===== config.mk =====
export PLATFORM = ihp-sg13g2
export DESIGN_NAME = serial_rx
export DESIGN_NICKNAME = d
export VERILOG_FILES = /design/src/rtl/serial_rx_pkg.sv /design/src/rtl/sync_2ff.sv /design/src/rtl/serial_rx.sv
export VERILOG_INCLUDE_DIRS = /design/src /design/src/rtl
export SDC_FILE = /design/constraint.sdc
export NUM_CORES = 1
export LEC_CHECK = 0
export ABC_CLOCK_PERIOD_IN_PS = 1270
export BUFFER_PORTS_ARGS = -buffer_cell sg13g2_buf_2
export CORE_ASPECT_RATIO = 1.4
export CORE_MARGIN = 20
export CORE_UTILIZATION = 35
export CTS_BUF_LIST = sg13g2_buf_2
export DETAILED_ROUTE_END_ITERATION = 6
export GPL_TIMING_DRIVEN = 0
export PLACE_DENSITY = 0.54
export SYNTH_ARGS = -nofsm -noshare
export SYNTH_HDL_FRONTEND = slang
export SYNTH_SLANG_ARGS = --single-unit

===== constraint.sdc =====
create_clock -name clk -period 1.27 [get_ports clk]
set_input_delay 0.127 -clock clk [delete_from_list [all_inputs] [get_ports clk]]
set_output_delay 0.127 -clock clk [all_outputs]
set_load 0.01 [all_outputs]

===== src/rtl/serial_defs.vh =====
// rtl/serial_defs.vh - frame constants and state encodings shared by serial_tx and serial_rx
`ifndef SERIAL_DEFS_VH
`define SERIAL_DEFS_VH

localparam int unsigned DATA_BITS  = 8;
localparam logic        LINE_IDLE  = 1'b1;

localparam logic [2:0]  ST_IDLE    = 3'd0;
localparam logic [2:0]  ST_START   = 3'd1;
localparam logic [2:0]  ST_DATA    = 3'd2;
localparam logic [2:0]  ST_STOP    = 3'd3;
localparam logic [2:0]  ST_RECOVER = 3'd4;

`endif


===== src/rtl/serial_rx_pkg.sv =====
// rtl/serial_rx_pkg.sv - types and helpers for the serial receiver
package serial_rx_pkg;

    `include "serial_defs.vh"

    typedef enum logic [2:0] {
        IDLE    = ST_IDLE,
        START   = ST_START,
        DATA    = ST_DATA,
        STOP    = ST_STOP,
        RECOVER = ST_RECOVER
    } rx_state_e;

    localparam int unsigned IDX_W = $clog2(DATA_BITS);

    // Bit counter width: must hold clks-1 without wrapping inside a bit.
    function automatic int unsigned cnt_width(input int unsigned clks);
        return (clks <= 2) ? 1 : $clog2(clks);
    endfunction

endpackage


===== src/rtl/sync_2ff.sv =====
// rtl/sync_2ff.sv - two-flop synchronizer for a single asynchronous bit
module sync_2ff #(
    parameter logic RESET_VAL = 1'b0
) (
    input  logic clk,
    input  logic rst,
    input  logic d_i,
    output logic q_o
);

    logic meta_q;
    logic sync_q;

    always_ff @(posedge clk) begin
        if (!rst) begin
            meta_q <= RESET_VAL;
            sync_q <= RESET_VAL;
        end else begin
            meta_q <= d_i;
            sync_q <= meta_q;
        end
    end

    assign q_o = sync_q;

endmodule


===== src/rtl/serial_rx.sv =====
// rtl/serial_rx.sv - 8N1 serial receiver sampling mid-bit with break recovery
module serial_rx
    import serial_rx_pkg::*;
#(
    parameter int unsigned CLKS_PER_BIT = 8
) (
    input  logic                 clk,
    input  logic                 rst,
    input  logic                 rx,
    output logic [DATA_BITS-1:0] data_out,
    output logic                 valid,
    output logic                 busy,
    output logic                 frame_err
);

    localparam int unsigned CNT_W = cnt_width(CLKS_PER_BIT);
    localparam logic [CNT_W-1:0] CNT_LAST = CNT_W'(CLKS_PER_BIT - 1);
    localparam logic [CNT_W-1:0] CNT_HALF = CNT_W'(CLKS_PER_BIT / 2 - 1);
    localparam logic [IDX_W-1:0] IDX_LAST = IDX_W'(DATA_BITS - 1);

    logic                 rx_s;

    rx_state_e            state_q, state_d;
    logic [CNT_W-1:0]     cnt_q, cnt_d;
    logic [IDX_W-1:0]     idx_q, idx_d;
    logic [DATA_BITS-1:0] shift_q, shift_d;
    logic [DATA_BITS-1:0] data_q, data_d;
    logic                 valid_q, valid_d;
    logic                 ferr_q, ferr_d;
    logic                 busy_q, busy_d;

    sync_2ff #(
        .RESET_VAL (LINE_IDLE)
    ) u_sync (
        .clk (clk),
        .rst (rst),
        .d_i (rx),
        .q_o (rx_s)
    );

    always_ff @(posedge clk) begin
        if (!rst) begin
            state_q <= IDLE;
            cnt_q   <= '0;
            idx_q   <= '0;
            shift_q <= '0;
            data_q  <= '0;
            valid_q <= 1'b0;
            ferr_q  <= 1'b0;
            busy_q  <= 1'b0;
        end else begin
            state_q <= state_d;
            cnt_q   <= cnt_d;
            idx_q   <= idx_d;
            shift_q <= shift_d;
            data_q  <= data_d;
            valid_q <= valid_d;
            ferr_q  <= ferr_d;
            busy_q  <= busy_d;
        end
    end

    always_comb begin
        state_d = state_q;
        cnt_d   = cnt_q;
        idx_d   = idx_q;
        shift_d = shift_q;
        data_d  = data_q;
        valid_d = 1'b0;
        ferr_d  = 1'b0;

        case (state_q)
            IDLE: begin
                if (rx_s != LINE_IDLE) begin
                    state_d = START;
                    cnt_d   = '0;
                end
            end
            // Re-check the start bit at its centre; a short low pulse is a glitch.
            START: begin
                if (cnt_q == CNT_HALF) begin
                    cnt_d   = '0;
                    idx_d   = '0;
                    state_d = (rx_s == LINE_IDLE) ? IDLE : DATA;
                end else begin
                    cnt_d = cnt_q + 1'b1;
                end
            end
            DATA: begin
                if (cnt_q == CNT_LAST) begin
                    cnt_d          = '0;
                    shift_d[idx_q] = rx_s;
                    if (idx_q == IDX_LAST) begin
                        state_d = STOP;
                    end else begin
                        idx_d = idx_q + 1'b1;
                    end
                end else begin
                    cnt_d = cnt_q + 1'b1;
                end
            end
            STOP: begin
                if (cnt_q == CNT_LAST) begin
                    cnt_d = '0;
                    if (rx_s == LINE_IDLE) begin
                        data_d  = shift_q;
                        valid_d = 1'b1;
                        state_d = IDLE;
                    end else begin
                        ferr_d  = 1'b1;
                        state_d = RECOVER;
                    end
                end else begin
                    cnt_d = cnt_q + 1'b1;
                end
            end
            // A held-low line must return high before another start bit counts.
            RECOVER: begin
                if (rx_s == LINE_IDLE) begin
                    state_d = IDLE;
                end
            end
            default: begin
                state_d = IDLE;
                cnt_d   = '0;
                idx_d   = '0;
            end
        endcase

        busy_d = (state_d != IDLE);
    end

    assign data_out  = data_q;
    assign valid     = valid_q;
    assign frame_err = ferr_q;
    assign busy      = busy_q;

    a_pulse_exclusive: assert property (@(posedge clk) disable iff (!rst)
        !(valid_q && ferr_q));

    a_idle_not_busy: assert property (@(posedge clk) disable iff (!rst)
        (state_q == IDLE) |-> !busy_q);

endmodule


===== ihp-sg13g2_excerpts/config.mk =====
# Excerpt of ihp-sg13g2/config.mk
# A value set with ?= is a default, which the design's own settings replace.
export DONT_USE_CELLS += \
sg13g2_lgcp_1 \
sg13g2_sighold \
sg13g2_slgcp_1 \
sg13g2_dfrbp_2
export IO_PLACER_V ?= Metal2
export IO_PLACER_H ?= Metal3
export CORE_MARGIN ?= 17.5
export PLACE_DENSITY ?= 0.65
export MIN_ROUTING_LAYER    ?= Metal2
export MAX_ROUTING_LAYER    ?= Metal5

===== ihp-sg13g2_excerpts/tech.lef =====
# Excerpt of ihp-sg13g2/lef/sg13g2_tech.lef
LAYER Metal1
  TYPE ROUTING ;
  DIRECTION HORIZONTAL ;
  PITCH 0.42 ;
  WIDTH 0.16 ;
END Metal1
LAYER Metal2
  TYPE ROUTING ;
  DIRECTION VERTICAL ;
  PITCH 0.48 ;
  WIDTH 0.20 ;
END Metal2
LAYER Metal3
  TYPE ROUTING ;
  DIRECTION HORIZONTAL ;
  PITCH 0.42 ;
  WIDTH 0.20 ;
END Metal3
LAYER Metal4
  TYPE ROUTING ;
  DIRECTION VERTICAL ;
  PITCH 0.48 ;
  WIDTH 0.20 ;
END Metal4
LAYER Metal5
  TYPE ROUTING ;
  DIRECTION HORIZONTAL ;
  PITCH 0.42 ;
  WIDTH 0.20 ;
END Metal5
# Excerpt of ihp-sg13g2/lef/sg13g2_stdcell.lef
SITE CoreSite
  CLASS CORE ;
  SIZE 0.48 BY 3.78 ;
END CoreSite

===== ihp-sg13g2_excerpts/setRC.tcl =====
# Excerpt of ihp-sg13g2/setRC.tcl
# Resistance in kohm and capacitance in pF, per um of wire. Final timing uses extracted values instead.
set_layer_rc -layer Metal2 -resistance 2.53519E-03 -capacitance 1.69121E-04
set_layer_rc -layer Metal3 -resistance 1.54329E-03 -capacitance 1.82832E-04
set_layer_rc -layer Metal4 -resistance 6.31424E-04 -capacitance 1.66454E-04
set_layer_rc -layer Metal5 -resistance 6.84051E-04 -capacitance 8.57431E-05
set_wire_rc -signal -resistance 2.07259E-03 -capacitance 1.73072E-04
set_wire_rc -clock -resistance 2.48603E-03 -capacitance 1.44812E-04

===== ihp-sg13g2_excerpts/cells.lib =====
/* An excerpt, not the whole library; the values are those that the flow read. It holds, for a
   selection of cell families, the type with the most instances after synthesis of the first run. It
   also covers part of the worst setup path after synthesis of the first run. Delay tables are given
   for some arcs of that path. The other tables are samples, cut to their first index points.
   Everything else is left out. */
/* ihp-sg13g2/lib/sg13g2_stdcell_typ_1p20V_25C.lib */
library (sg13g2_stdcell_typ_1p20V_25C) {
  delay_model : table_lookup;
  capacitive_load_unit (1,pf);
  leakage_power_unit : "1pW";
  time_unit : "1ns";
  voltage_unit : "1V";
  nom_temperature : 25;
  nom_voltage : 1.2;
  operating_conditions (sg13g2_stdcell_typ_1p20V_25C) {
    process : 1;
    temperature : 25;
    voltage : 1.2;
  }
  power_lut_template (POWER_7x7ds1) {
    variable_1 : input_transition_time;
    variable_2 : total_output_net_capacitance;
  }
  lu_table_template (TIMING_DELAY_7x7ds1) {
    variable_1 : input_net_transition;
    variable_2 : total_output_net_capacitance;
  }
  power_lut_template (passive_POWER_7x1ds1) {
    variable_1 : input_transition_time;
  }
  cell (sg13g2_and2_1) {
    area : 9.072;
    cell_leakage_power : 137.61;
    pin (X) {
      direction : "output";
      function : "(A*B)";
    }
    pin (A) {
      direction : "input";
      capacitance : 0.00254256;
    }
    pin (B) {
      direction : "input";
      capacitance : 0.00253612;
    }
  }
  cell (sg13g2_dfrbpq_1) {
    area : 48.9888;
    cell_leakage_power : 510.516;
    pin (Q) {
      direction : "output";
      function : "IQ";
      timing () {
        related_pin : "CLK";
        timing_sense : non_unate;
        timing_type : rising_edge;
        cell_rise (TIMING_DELAY_7x7ds1) {
          index_1 ("0.0186, 0.0966, 0.174, 0.3294, 0.6408, 1.263, 2.5074");
          index_2 ("0.001, 0.0234, 0.039, 0.0648, 0.108, 0.18, 0.3");
          values ( \
            "0.156312, 0.221556, 0.264872, 0.336742, 0.456284, 0.655461, 0.98727", \
            "0.193883, 0.259702, 0.303134, 0.374646, 0.494267, 0.693571, 1.02603", \
            "0.219552, 0.28525, 0.328671, 0.400172, 0.519756, 0.718981, 1.05283", \
            "0.258003, 0.323679, 0.367198, 0.438686, 0.558207, 0.75734, 1.0894", \
            "0.313349, 0.378983, 0.422406, 0.494019, 0.613563, 0.812697, 1.14462", \
            "0.389671, 0.455303, 0.498808, 0.570266, 0.689911, 0.889149, 1.22102", \
            "0.492522, 0.55849, 0.601935, 0.673454, 0.793027, 0.992345, 1.32417" \
          );
        }
      }
    }
    pin (CLK) {
      direction : "input";
      capacitance : 0.00276968;
      internal_power () {
        rise_power (passive_POWER_7x1ds1) {
          index_1 ("0.0186, 0.0966");
          values ( \
            "0.0110468, 0.0106605" \
          );
        }
      }
    }
    pin (D) {
      direction : "input";
      capacitance : 0.00141962;
    }
    pin (RESET_B) {
      direction : "input";
      capacitance : 0.00508666;
    }
    ff (IQ,IQN) {
      clear : "RESET_B'";
      clocked_on : "CLK";
      next_state : "D";
    }
  }
  cell (sg13g2_mux2_1) {
    area : 18.144;
    cell_leakage_power : 246.339;
    pin (X) {
      direction : "output";
      function : "(!S*A0)+(S*A1)";
      internal_power () {
        related_pin : "S";
        rise_power (POWER_7x7ds1) {
          index_1 ("0.0186, 0.0966");
          index_2 ("0.001, 0.0234");
          values ( \
            "0.00907677, 0.00945737", \
            "0.00898543, 0.00934673" \
          );
        }
      }
    }
    pin (A0) {
      direction : "input";
      capacitance : 0.00278055;
    }
    pin (A1) {
      direction : "input";
      capacitance : 0.00288461;
    }
    pin (S) {
      direction : "input";
      capacitance : 0.00505031;
    }
  }
  cell (sg13g2_nand2_1) {
    area : 7.2576;
    cell_leakage_power : 81.2456;
    pin (Y) {
      direction : "output";
      function : "!(A*B)";
    }
    pin (A) {
      direction : "input";
      capacitance : 0.00288593;
    }
    pin (B) {
      direction : "input";
      capacitance : 0.00297812;
    }
  }
  cell (sg13g2_nand3_1) {
    area : 9.072;
    pin (Y) {
      direction : "output";
      function : "!(A*B*C)";
      timing () {
        related_pin : "A";
        timing_sense : negative_unate;
        timing_type : combinational;
        cell_fall (TIMING_DELAY_7x7ds1) {
          index_1 ("0.0186, 0.0966, 0.174, 0.3294, 0.6408, 1.263, 2.5074");
          index_2 ("0.001, 0.0234, 0.039, 0.0648, 0.108, 0.18, 0.3");
          values ( \
            "0.0439296, 0.180243, 0.273306, 0.426913, 0.684112, 1.11264, 1.82685", \
            "0.0694206, 0.217081, 0.310674, 0.464647, 0.722055, 1.15111, 1.86538", \
            "0.0856332, 0.252329, 0.347774, 0.502035, 0.759518, 1.18809, 1.90242", \
            "0.108146, 0.311207, 0.416124, 0.575859, 0.834069, 1.2623, 1.97746", \
            "0.140848, 0.401689, 0.527262, 0.708536, 0.98259, 1.41476, 2.12781", \
            "0.187646, 0.531913, 0.692326, 0.915855, 1.23504, 1.70455, 2.43509", \
            "0.254861, 0.712685, 0.926169, 1.21319, 1.61689, 2.17871, 2.99382" \
          );
        }
      }
    }
    pin (A) {
      direction : "input";
      capacitance : 0.00287977;
    }
    pin (B) {
      direction : "input";
      capacitance : 0.00300949;
    }
    pin (C) {
      direction : "input";
      capacitance : 0.00297917;
    }
  }
  cell (sg13g2_nor2_1) {
    area : 7.2576;
    cell_leakage_power : 82.9235;
    pin (Y) {
      direction : "output";
      function : "!(A+B)";
    }
    pin (A) {
      direction : "input";
      capacitance : 0.00304068;
    }
    pin (B) {
      direction : "input";
      capacitance : 0.00291906;
    }
  }
}

# [The excerpt's cells in the synthesized netlist of the first run]
[synth_cell_usage] cell_type="dfrbpq_1" n=30 total_area_um2=1469.7
[synth_cell_usage] cell_type="and2_1" n=22 total_area_um2=199.6
[synth_cell_usage] cell_type="mux2_1" n=16 total_area_um2=290.3
[synth_cell_usage] cell_type="nand2_1" n=12 total_area_um2=87.1
[synth_cell_usage] cell_type="nor2_1" n=11 total_area_um2=79.8
[synth_cell_usage] cell_type="nand3_1" n=4 total_area_um2=36.3
[synth_cell_usage] cell_type="types not in the excerpt (22)" n=55 total_area_um2=549.7
[synth_cell_usage] cell_type="all cells" n=150 total_area_um2=2712.5

# [Slew, load and delay along the worst setup path after synthesis of the first run]
# Ideal clock, no wire load.
[synth_launch] kind="flip-flop to flip-flop" launch_clk_at_ns=0.0000
[synth_path_arcs] cell_type="dfrbpq_1" pins="CLK to Q" edge_in_out="rise to rise" input_slew_ns=0.0000 fanout=8 load_pF=0.0250 cell_delay_ns=0.2170 t_out_ns=0.2170
[synth_path_arcs] cell_type="nand3_1" pins="A to Y" edge_in_out="rise to fall" input_slew_ns=0.1097 fanout=4 load_pF=0.0174 cell_delay_ns=0.1826 t_out_ns=0.3996
[synth_path_arcs] cell_type="nor4_2" pins="C to Y" edge_in_out="fall to rise" input_slew_ns=0.1714 fanout=6 load_pF=0.0180 cell_delay_ns=0.2363 t_out_ns=0.6360
[synth_path_arcs] cell_type="and3_1" pins="B to X" edge_in_out="rise to rise" input_slew_ns=0.2201 fanout=2 load_pF=0.0049 cell_delay_ns=0.1762 t_out_ns=0.8122
[synth_path_arcs] cell_type="or4_1" pins="C to X" edge_in_out="rise to rise" input_slew_ns=0.0434 fanout=1 load_pF=0.0014 cell_delay_ns=0.0770 t_out_ns=0.8892
[synth_path_end] arrival_time_ns=0.8892 t_required_ns=1.1535 path_slack_ns=0.2643

==> results of run 1 <==
[cell type report]
cell class | count | area share (%)
timing repair buffer | 21 | 5.67
inverter | 4 | 0.680
sequential | 30 | 45.9
clock inverter | 2 | 0.340
buffer | 6 | 1.53
clock buffer | 9 | 2.55
tie | 30 | 6.80
multi-input combinational | 109 | 36.5
[sequential cells by signal, indices dropped and copies added, names as in the netlist]
name	count
valid	1
busy	1
frame_err	1
u_sync.q_o	1
data_out	8
state_q	3
u_sync.meta_q	1
cnt_q	3
shift_q	8
idx_q	3
[Yosys cell counts]
library cell,number
xor2_1,1
or4_1,1
o21ai_1,6
mux2_1,16
nor4_2,2
nor3_1,3
buf_2,3
tiehi,1
nand2_1,12
and2_1,22
buf_1,3
nor2b_2,1
nor2_1,11
a21o_1,1
a21oi_1,9
a221oi_1,1
or2_1,2
and4_1,1
nand4_1,1
inv_1,4
and3_1,2
a22oi_1,2
nor2b_1,3
nand3_1,4
nor4_1,1
nand2b_1,6
dfrbpq_1,30
nand3b_1,1
[cells by family after synthesis]
family                 count (synthesis)
AO/OA/AOI/OAI                         19
buffers and inverters                 10
multiplexers                          16
XOR/XNOR                               1
flip-flops                            30
AND/OR/NAND/NOR                       73
other                                  1
[stage by stage]
step	cell area (µm²)	hold slack (ns)
4_1_cts	3180	0.0349
3_3_place_gp	3040	0.263
2_1_floorplan	2920	0.224
3_5_place_dp	3080	0.269
5_1_grt	3200	0.0383
6_report	3200	0.0516
[timing repair]
action | in CTS | in global routing
gates resized for setup | 1 | 3
setup buffers | 1 | 2
cloned | 0 | 0
pin swaps | 0 | 1
setup endpoints to repair | 8 | 16
[per-layer routing]
| metal | share of wire, % | global-route usage (%) | wire [µm] | vias up |
|---|---|---|---|---|
| Metal5 | 0 | 0 | 0 | - |
| Metal4 | 0.86 | 0 | 38 | 0 |
| Metal3 | 36 | 5.73 | 1590 | 14 |
| Metal2 | 63 | 11.0 | 2800 | 483 |
| Metal1 | - | - | - | 624 |
[cell usage in the layout, fill, tap and decap left out, types with 4 or more instances in the layout]
cell type / netlist / layout
nand2b_1: 6 / 6
nand3_1: 4 / 4
buf_1: 3 / 8
nor2_1: 11 / 10
a21oi_1: 9 / 9
o21ai_1: 6 / 6
tiehi: 1 / 30
inv_1: 4 / 6
buf_2: 3 / 28
dfrbpq_1: 30 / 29
mux2_1: 16 / 16
nand2_1: 12 / 12
and2_1: 22 / 22
[worst max-delay path by stage]
| stage | from | to | depth (start not counted) |
|---|---|---|---|
| after floorplan | cnt_q[0] | busy | 4 |
| after global placement | cnt_q[0] | busy | 4 |
| after detailed placement | state_q[2] | data_out[4] | 8 |
| after CTS | cnt_q[0] | busy | 4 |
| after global routing | cnt_q[0] | data_out[1] | 6 |
| final | cnt_q[0] | data_out[4] | 6 |
[critical path: stages (launching register included)]
cell,delay (ns)
dfrbpq_1,0.26
and4_1,0.20
nand3_1,0.09
buf_2,0.11
buf_2,0.15
mux2_1,0.16
and2_1,0.09
[power by group]
group / switching [mW] / internal, mW
registers: 0.00525 / 1.28
clock network: 0.211 / 0.143
logic: 0.0347 / 0.0164
total: 0.251 / 1.44
==> reports/metrics.yaml, run 1 <==
status:
  status: "complete, no violations"
cts:
  hold_buffers: 0
  clockRootBuffer: "buf_2"
  cts_htree_levels: 3
  cts_tree: "done"
  clock_path_buffers: 2
  insertion_delay_ns: 0.24
  numCtsBuffers: 9
  cts_sinks: 30
  path_clk_slew_ns: 0.05
min_path:
  hp-start: "rx"
  holdPathEnd: "u_sync.meta_q"
  min_path_cells: 2
  hp-class: "in -> reg"
setup_path:
  endpoint_kind: "flip-flop"
  crit_path_start_kind: "flip-flop"
  r2r-start: "cnt_q[0]"
  cp.arrival_ns: 1.29
  crit_fanout: 8
  r2r_cells: 6
  cp.required_ns: 1.39
  worstReg2RegEnd: "data_out[4]"
  r2r_slack_ns: 0.11
  critPathKind: "reg -> reg"
timing:
  relSlewSlack_pct: 91.0
  tightest_slew_ns: 0.226
  hold_violations: 0
  fmax_mhz: 859
  setup_viol: 0
  finalCriticalPeriod_ns: 1.16
  clock_skew_ns: 0.00401
  slew_viol_final: 0
  drv_fanout: 0
  layout_setup_ws_ns: 0.106
  fin_crit_sh_pct: 91.6
  rsz0062_at_grt: "false"
  setup_tns_ns: 0
synth:
  yosysWarnings: 1
  synth_area_um2: 2710
  synth_compound_area_share_pct: 6.82
  synth_xor_area_share_pct: 0.535
  synth_seq_cells: 30
  synth_top_area_share_pct: 54.2
  netlist_instances: 150
  synth_area_per_cell_um2: 18.1
  synth_area_leaders: "dfrbpq_1 54%, mux2_1 11%, and2_1 7.4%"
  synth_cell_type_count: 28
  synth-simple-area-share_pct: 24.9
  synth_comb_area_leader: "simple AND/OR/NAND/NOR gates"
  synthMuxAreaShare_pct: 10.7
  synth_top_cell_by_area: "dfrbpq_1"
  synth_seq_area_share_pct: 54.2
floorplan:
  fp.coreArea_um2: 7260
  initial_utilization_pct: 37.3
  tapCellCount: 0
  io_pins: 14
  die_h_um: 144
  die_x_um: 114
  die_area_um2: 16500
  num_rows: 26
routing:
  drt-initial-drc-count: 66
  ant_nets: 0
  wirelength_um: 4430
  drt_first_pass_iters: 4
  drc: 0
  via_per_inst: 5.31
  num_vias: 1121
  routedWlPerCell_um: 21.0
global_routing:
  grt_overflow: 0
  antenna_found_initial: 0
  grt_usage_pct: 4.06
  grt_pass1_vias: 1160
  grt_pass1_wl_um: 7100
  grt_max_degree: 9
placed_design:
  portBuffers: 13
  preCtsSetupSlack_ns: -0.0822
  place.gp.congestion: 0.453
  place_inst: 197
  dp_hpwl_um: 3400
layout:
  final_core_util_pct: 44.1
  seq_area_um2: 1470
  layout-drive-gt1-share_pct: 15.6
  antenna_cells: 0
  multiInputGateArea_um2: 1170
  final_cells: 211
  fin_nets: 214
  syn_to_final_growth_pct: 18.1
  fillers: 462
pwr:
  p_leak_nw: 262
  power_density_nw_per_um2: 527
  total_power_mw: 1.69
  vdd_drop_max_v: 0.00560
job:
  drv_cap: 0
Power figures use the tool's default switching activity.
==> run 2: changes to the inputs <==
- PLACE_DENSITY: 0.54 -> 0.53
- SYNTH_HIERARCHICAL: not set -> 1
==> run 2 against run 1 <==
Cell count increased by 5.2%. Non-clock buffer count rose by 8. Fmax rose by 1.2%. Critical endpoint is now shift_q[7].
==> reports/metrics.yaml, run 2 <==
status:
  status: "complete, no violations"
routing:
  wl_metal3_um: 1690
  drc: 0
  drt-initial-drc-count: 66
  drt_first_pass_iters: 4
  via_per_inst: 5.16
  routedWlPerCell_um: 19.3
  wirelength_um: 4290
  ant_nets: 0
  num_vias: 1145
  wl_metal2_um: 2570
  dr_wl_metal4_um: 24
layout:
  final_core_util_pct: 43.1
  layout_common_cells: "30 x tiehi, 29 x dfrbpq_1, 26 x buf_2, 19 x and2_1"
  fin_nets: 225
  mostFrequentLayoutCell: "tiehi"
  layout-drive-gt1-share_pct: 14.9
  antenna_cells: 0
  syn_to_final_growth_pct: 18.4
global_routing:
  grt_pass1_vias: 1221
  antenna_found_initial: 0
  grt_pass1_wl_um: 7290
  grt_overflow: 0
  grt_usage_pct: 3.99
  grt_max_degree: 9
timing:
  holdWs_ns: 0.0517
  finalCriticalPeriod_ns: 1.15
  rsz0062_at_grt: "false"
  fmax_mhz: 870
  slew_viol_final: 0
  drv_fanout: 0
  fin_crit_sh_pct: 90.5
  setup_viol: 0
  relSlewSlack_pct: 89.4
  hold_violations: 0
  tightest_slew_ns: 0.266
  setup_tns_ns: 0
  clock_skew_ns: 0.00684
synth:
  synth.most_common_cell: "dfrbpq_1"
  synth_seq_area_share_pct: 52.6
  yosysWarnings: 4
  synth_cell_type_count: 30
  netlist_instances: 158
  synth_area_leaders: "dfrbpq_1 53%, mux2_1 10%, and2_1 6.2%"
  synth_top_area_share_pct: 52.6
  yosys-top-cells-count: "30 x dfrbpq_1, 19 x and2_1, 16 x mux2_1"
  synth_area_per_cell_um2: 17.7
  synth_area_um2: 2800
  synth_top_cell_by_area: "dfrbpq_1"
  synth_seq_cells: 30
  synthFlopType: "dfrbpq_1"
setup_path:
  endpoint_kind: "flip-flop"
  r2r-start: "cnt_q[0]"
  critPathKind: "reg -> reg"
  crit_fanout: 7
  r2r_cells: 5
  crit_path_start_kind: "flip-flop"
  cp.arrival_ns: 1.28
  cp.required_ns: 1.40
  worstReg2RegEnd: "shift_q[7]"
  r2r_slack_ns: 0.12
pwr:
  vdd_drop_max_v: 0.00635
  power_density_nw_per_um2: 508
  p_leak_nw: 279
placed_design:
  portBuffers: 13
  dp_hpwl_um: 3270
  place.gp.congestion: 0.478
floorplan:
  die_x_um: 116
  die_h_um: 146
  io_pins: 14
  initial_utilization_pct: 36.4
  tapCellCount: 0
  die_area_um2: 16800
  num_rows: 27
  fp.coreArea_um2: 7690
min_path:
  hp-class: "in -> reg"
  min_path_cells: 2
  hp-start: "rx"
  holdPathEnd: "u_sync/meta_q"
cts:
  clockRootBuffer: "buf_2"
  cts_htree_levels: 3
  cts_tree: "done"
  numCtsBuffers: 9
  hold_buffers: 0
  path_clk_slew_ns: 0.05
  clock_path_buffers: 2
  insertion_delay_ns: 0.24
  cts_sinks: 30
job:
  drv_cap: 0
## run 2: cell count changes in the layout (fill, tap and decap cells not counted), sizes merged, moves of 2 or more
cell and change:
nand4 +2, and2 -3, a221oi +2, a21o +2, o21ai -2, inv +3
buf +8
## run 2: metal layers
layer   global-route usage [%]  part of all wire (%)
Metal5                       0                     0
Metal4                       0                  0.56
Metal3                    5.82                    39
Metal2                    10.8                    60
## run 2: layout make-up
type                            count  area [µm²]
Clock buffer                        9        81.6
Inverter                            7        38.1
Fill cell                         509        4380
Tie cell                           30         218
Timing Repair Buffer               25         218
Buffer                             10        90.7
Sequential cell                    30        1470
Multi-Input combinational cell    109        1180
Clock inverter                      2        10.9
## run 2: power by group
group	switching, mW	internal [mW]	total [mW]
Combinational	0.0341	0.0144	0.0485
Clock	0.208	0.143	0.352
Sequential	0.00490	1.28	1.28
Total	0.247	1.43	1.68
## run 2: worst max-delay path by stage
stage	depth (start not counted)	endpoint	from	slack, ns
2_1_floorplan	4	shift_q[7]	cnt_q[2]	0.28
3_3_place_gp	4	busy	cnt_q[2]	0.06
3_5_place_dp	8	data_out[6]	state_q[1]	-0.12
4_1_cts	8	data_out[5]	state_q[1]	0.00005
5_1_grt	4	shift_q[6]	cnt_q[0]	0.02
6_report	5	shift_q[7]	cnt_q[0]	0.12
## run 2: worst max-delay path: stages (launching register included)
cell      delay, ns
dfrbpq_1       0.26
nand3_1        0.23
nor4_2         0.17
buf_2          0.14
nand3_1        0.09
mux2_1         0.15
## run 2: cells by family after synthesis
kind of cell    synth area share, %
compound gates                 7.20
simple gates                   24.2
buf+inv                        4.61
other cells                   0.519
mux                            10.4
flops                          52.6
xor+xnor                      0.519
## run 2: stage by stage
step,total power [mW],instances,worst slack (ns),instance area [µm²]
after floorplan,1.33,186,0.277,3000
after global placement,1.34,199,0.0606,3120
after detailed placement,1.35,207,-0.120,3180
after CTS,1.70,222,0.0000494,3300
after global routing,1.75,222,0.0169,3310
final,1.68,222,0.121,3310
## run 2: repair_timing
item | CTS | global route
pin swaps | 1 | 1
gates cloned | 0 | 0
endpoints found under the setup margin | 10 | 12
setup buffers | 4 | 0
gates resized for setup | 1 | 3
==> run 3: changes to the inputs <==
- CORE_ASPECT_RATIO: 1.4 -> not set
- SETUP_SLACK_MARGIN: not set -> 0.2
==> run 3 against run 2 <==
Combinational power rose by 7.0%. Wire length grew 11%. Sequential share of layout area decreased by 2.5 points. Clock-buffer cell count stayed put. First-iteration DRC count shrank 24%. Final area increased by 6.6%. Clock skew up 0.0044 ns. Fmax increased by 2.2%. Core utilization rose by 4.7 points. Via count increased by 6.0%. Sequential cell count unchanged. Sequential power about the same. Critical path type unchanged.
==> reports/metrics.yaml, run 3 (synthesis gave the netlist of run 2 again) <==
floorplan:
  die_h_um: 129
  fp.coreArea_um2: 7380
  die_area_um2: 16700
  initial_utilization_pct: 37.9
  die_x_um: 129
  io_pins: 14
  num_rows: 22
  tapCellCount: 0
timing:
  slew_viol_final: 0
  hold_violations: 0
  rsz0062_at_grt: "true"
  tightest_slew_ns: 0.215
  clock_skew_ns: 0.0112
  finalCriticalPeriod_ns: 1.12
  fmax_mhz: 889
  setup_tns_ns: 0
  setup_viol: 0
  fin_crit_sh_pct: 88.6
  drv_fanout: 0
  relSlewSlack_pct: 91.4
  layout_setup_ws_ns: 0.145
cts:
  path_clk_slew_ns: 0.06
  insertion_delay_ns: 0.25
  cts_tree: "done"
  cts_htree_levels: 3
  clockRootBuffer: "buf_2"
  numCtsBuffers: 9
  cts_sinks: 30
  clock_path_buffers: 2
  hold_buffers: 0
global_routing:
  grt_pass1_vias: 1233
  antenna_found_initial: 0
  grt_pass1_wl_um: 7340
  grt_max_degree: 9
  grt_overflow: 0
  grt_usage_pct: 4.15
layout:
  syn_to_final_growth_pct: 26.2
  final_cells: 238
  fin_nets: 241
  layout_common_cells: "30 x tiehi, 29 x buf_2, 26 x buf_1, 25 x dfrbpq_1, 19 x and2_1"
  antenna_cells: 0
  layout-drive-gt1-share_pct: 20.6
  mostFrequentLayoutCell: "tiehi"
  final_core_util_pct: 47.8
placed_design:
  place_inst: 207
  dp_hpwl_um: 3260
  place.gp.congestion: 0.470
  portBuffers: 13
  preCtsSetupSlack_ns: -0.158
setup_path:
  cp.required_ns: 1.40
  critPathKind: "reg -> reg"
  crit_fanout: 5
  cp.arrival_ns: 1.25
  endpoint_kind: "flip-flop"
  r2r_cells: 7
  crit_path_start_kind: "flip-flop"
routing:
  num_vias: 1214
  drc: 0
  routedWlPerCell_um: 20.1
  ant_nets: 0
  drt-initial-drc-count: 50
  via_per_inst: 5.10
  drt_first_pass_iters: 4
  wirelength_um: 4780
pwr:
  p_comb_share_pct: 3.1
  power_switching_mw: 0.259
  p_leak_nw: 254
  vdd_drop_max_v: 0.00324
  intPower_mw: 1.44
  swShare_pct: 15.3
  total_power_mw: 1.70
  power_density_nw_per_um2: 480
  seqPwrFrac_pct: 75.5
  clkPwrFrac_pct: 21.4
job:
  drv_cap: 0
min_path:
  hp-class: "in -> reg"
  min_path_cells: 2
status:
  status: "complete, no violations"
[run 3: power by group through the flow]
stage	clock (mW)	sequential (mW)	combinational, mW
4_1_cts	0.381	1.28	0.0484
2_1_floorplan	0	1.30	0.0327
6_report	0.363	1.28	0.0519
3_3_place_gp	0	1.30	0.0454
5_1_grt	0.428	1.28	0.0598
3_5_place_dp	0	1.30	0.0479
[run 3: final cells by class]
cell class / instances / area [µm²]
Timing Repair Buffer: 41 / 397
Multi-Input combinational cell: 109 / 1210
Sequential cell: 30 / 1480
Clock inverter: 2 / 10.9
Clock buffer: 9 / 81.6
Fill cell: 457 / 3860
Tie cell: 30 / 218
Buffer: 10 / 94.3
Inverter: 7 / 38.1
[run 3: final timing paths]
| path | endpoint | slack (ns) | startpoint |
|---|---|---|---|
| hold / removal | u_sync/meta_q | 0.04 | rx |
| setup reg to reg | shift_q[5] | 0.15 | cnt_q[0] |
| setup / recovery | shift_q[5] | 0.15 | cnt_q[0] |
| hold reg to reg | u_sync/q_o | 0.27 | u_sync/meta_q |
[run 3: metal layers]
metal	track usage [%]	vias up	routed length (µm)
Metal1	-	683	-
Metal2	10.7	518	2770
Metal3	6.42	13	1960
Metal4	0	0	43
Metal5	0	-	0
[run 3: through the flow]
stage	instance area, µm²	hold WS (ns)
2_1_floorplan	3000	0.200
3_3_place_gp	3120	0.262
3_5_place_dp	3180	0.265
4_1_cts	3460	0.0309
5_1_grt	3530	0.0169
6_report	3530	0.0435
[run 3: timing repair]
action / in CTS / in global routing
pin swaps: 6 / 7
setup endpoints to repair: 21 / 21
gates resized for setup: 13 / 11
setup buffers: 16 / 4
[run 3: worst max-delay path, stage by stage, from the launching register on]
cell and delay (ns):
dfrbpq_2 0.22, nand3_1 0.10, buf_4 0.10, nor4_2 0.18, buf_2 0.13, buf_2 0.09
nand2_2 0.05, mux2_1 0.13
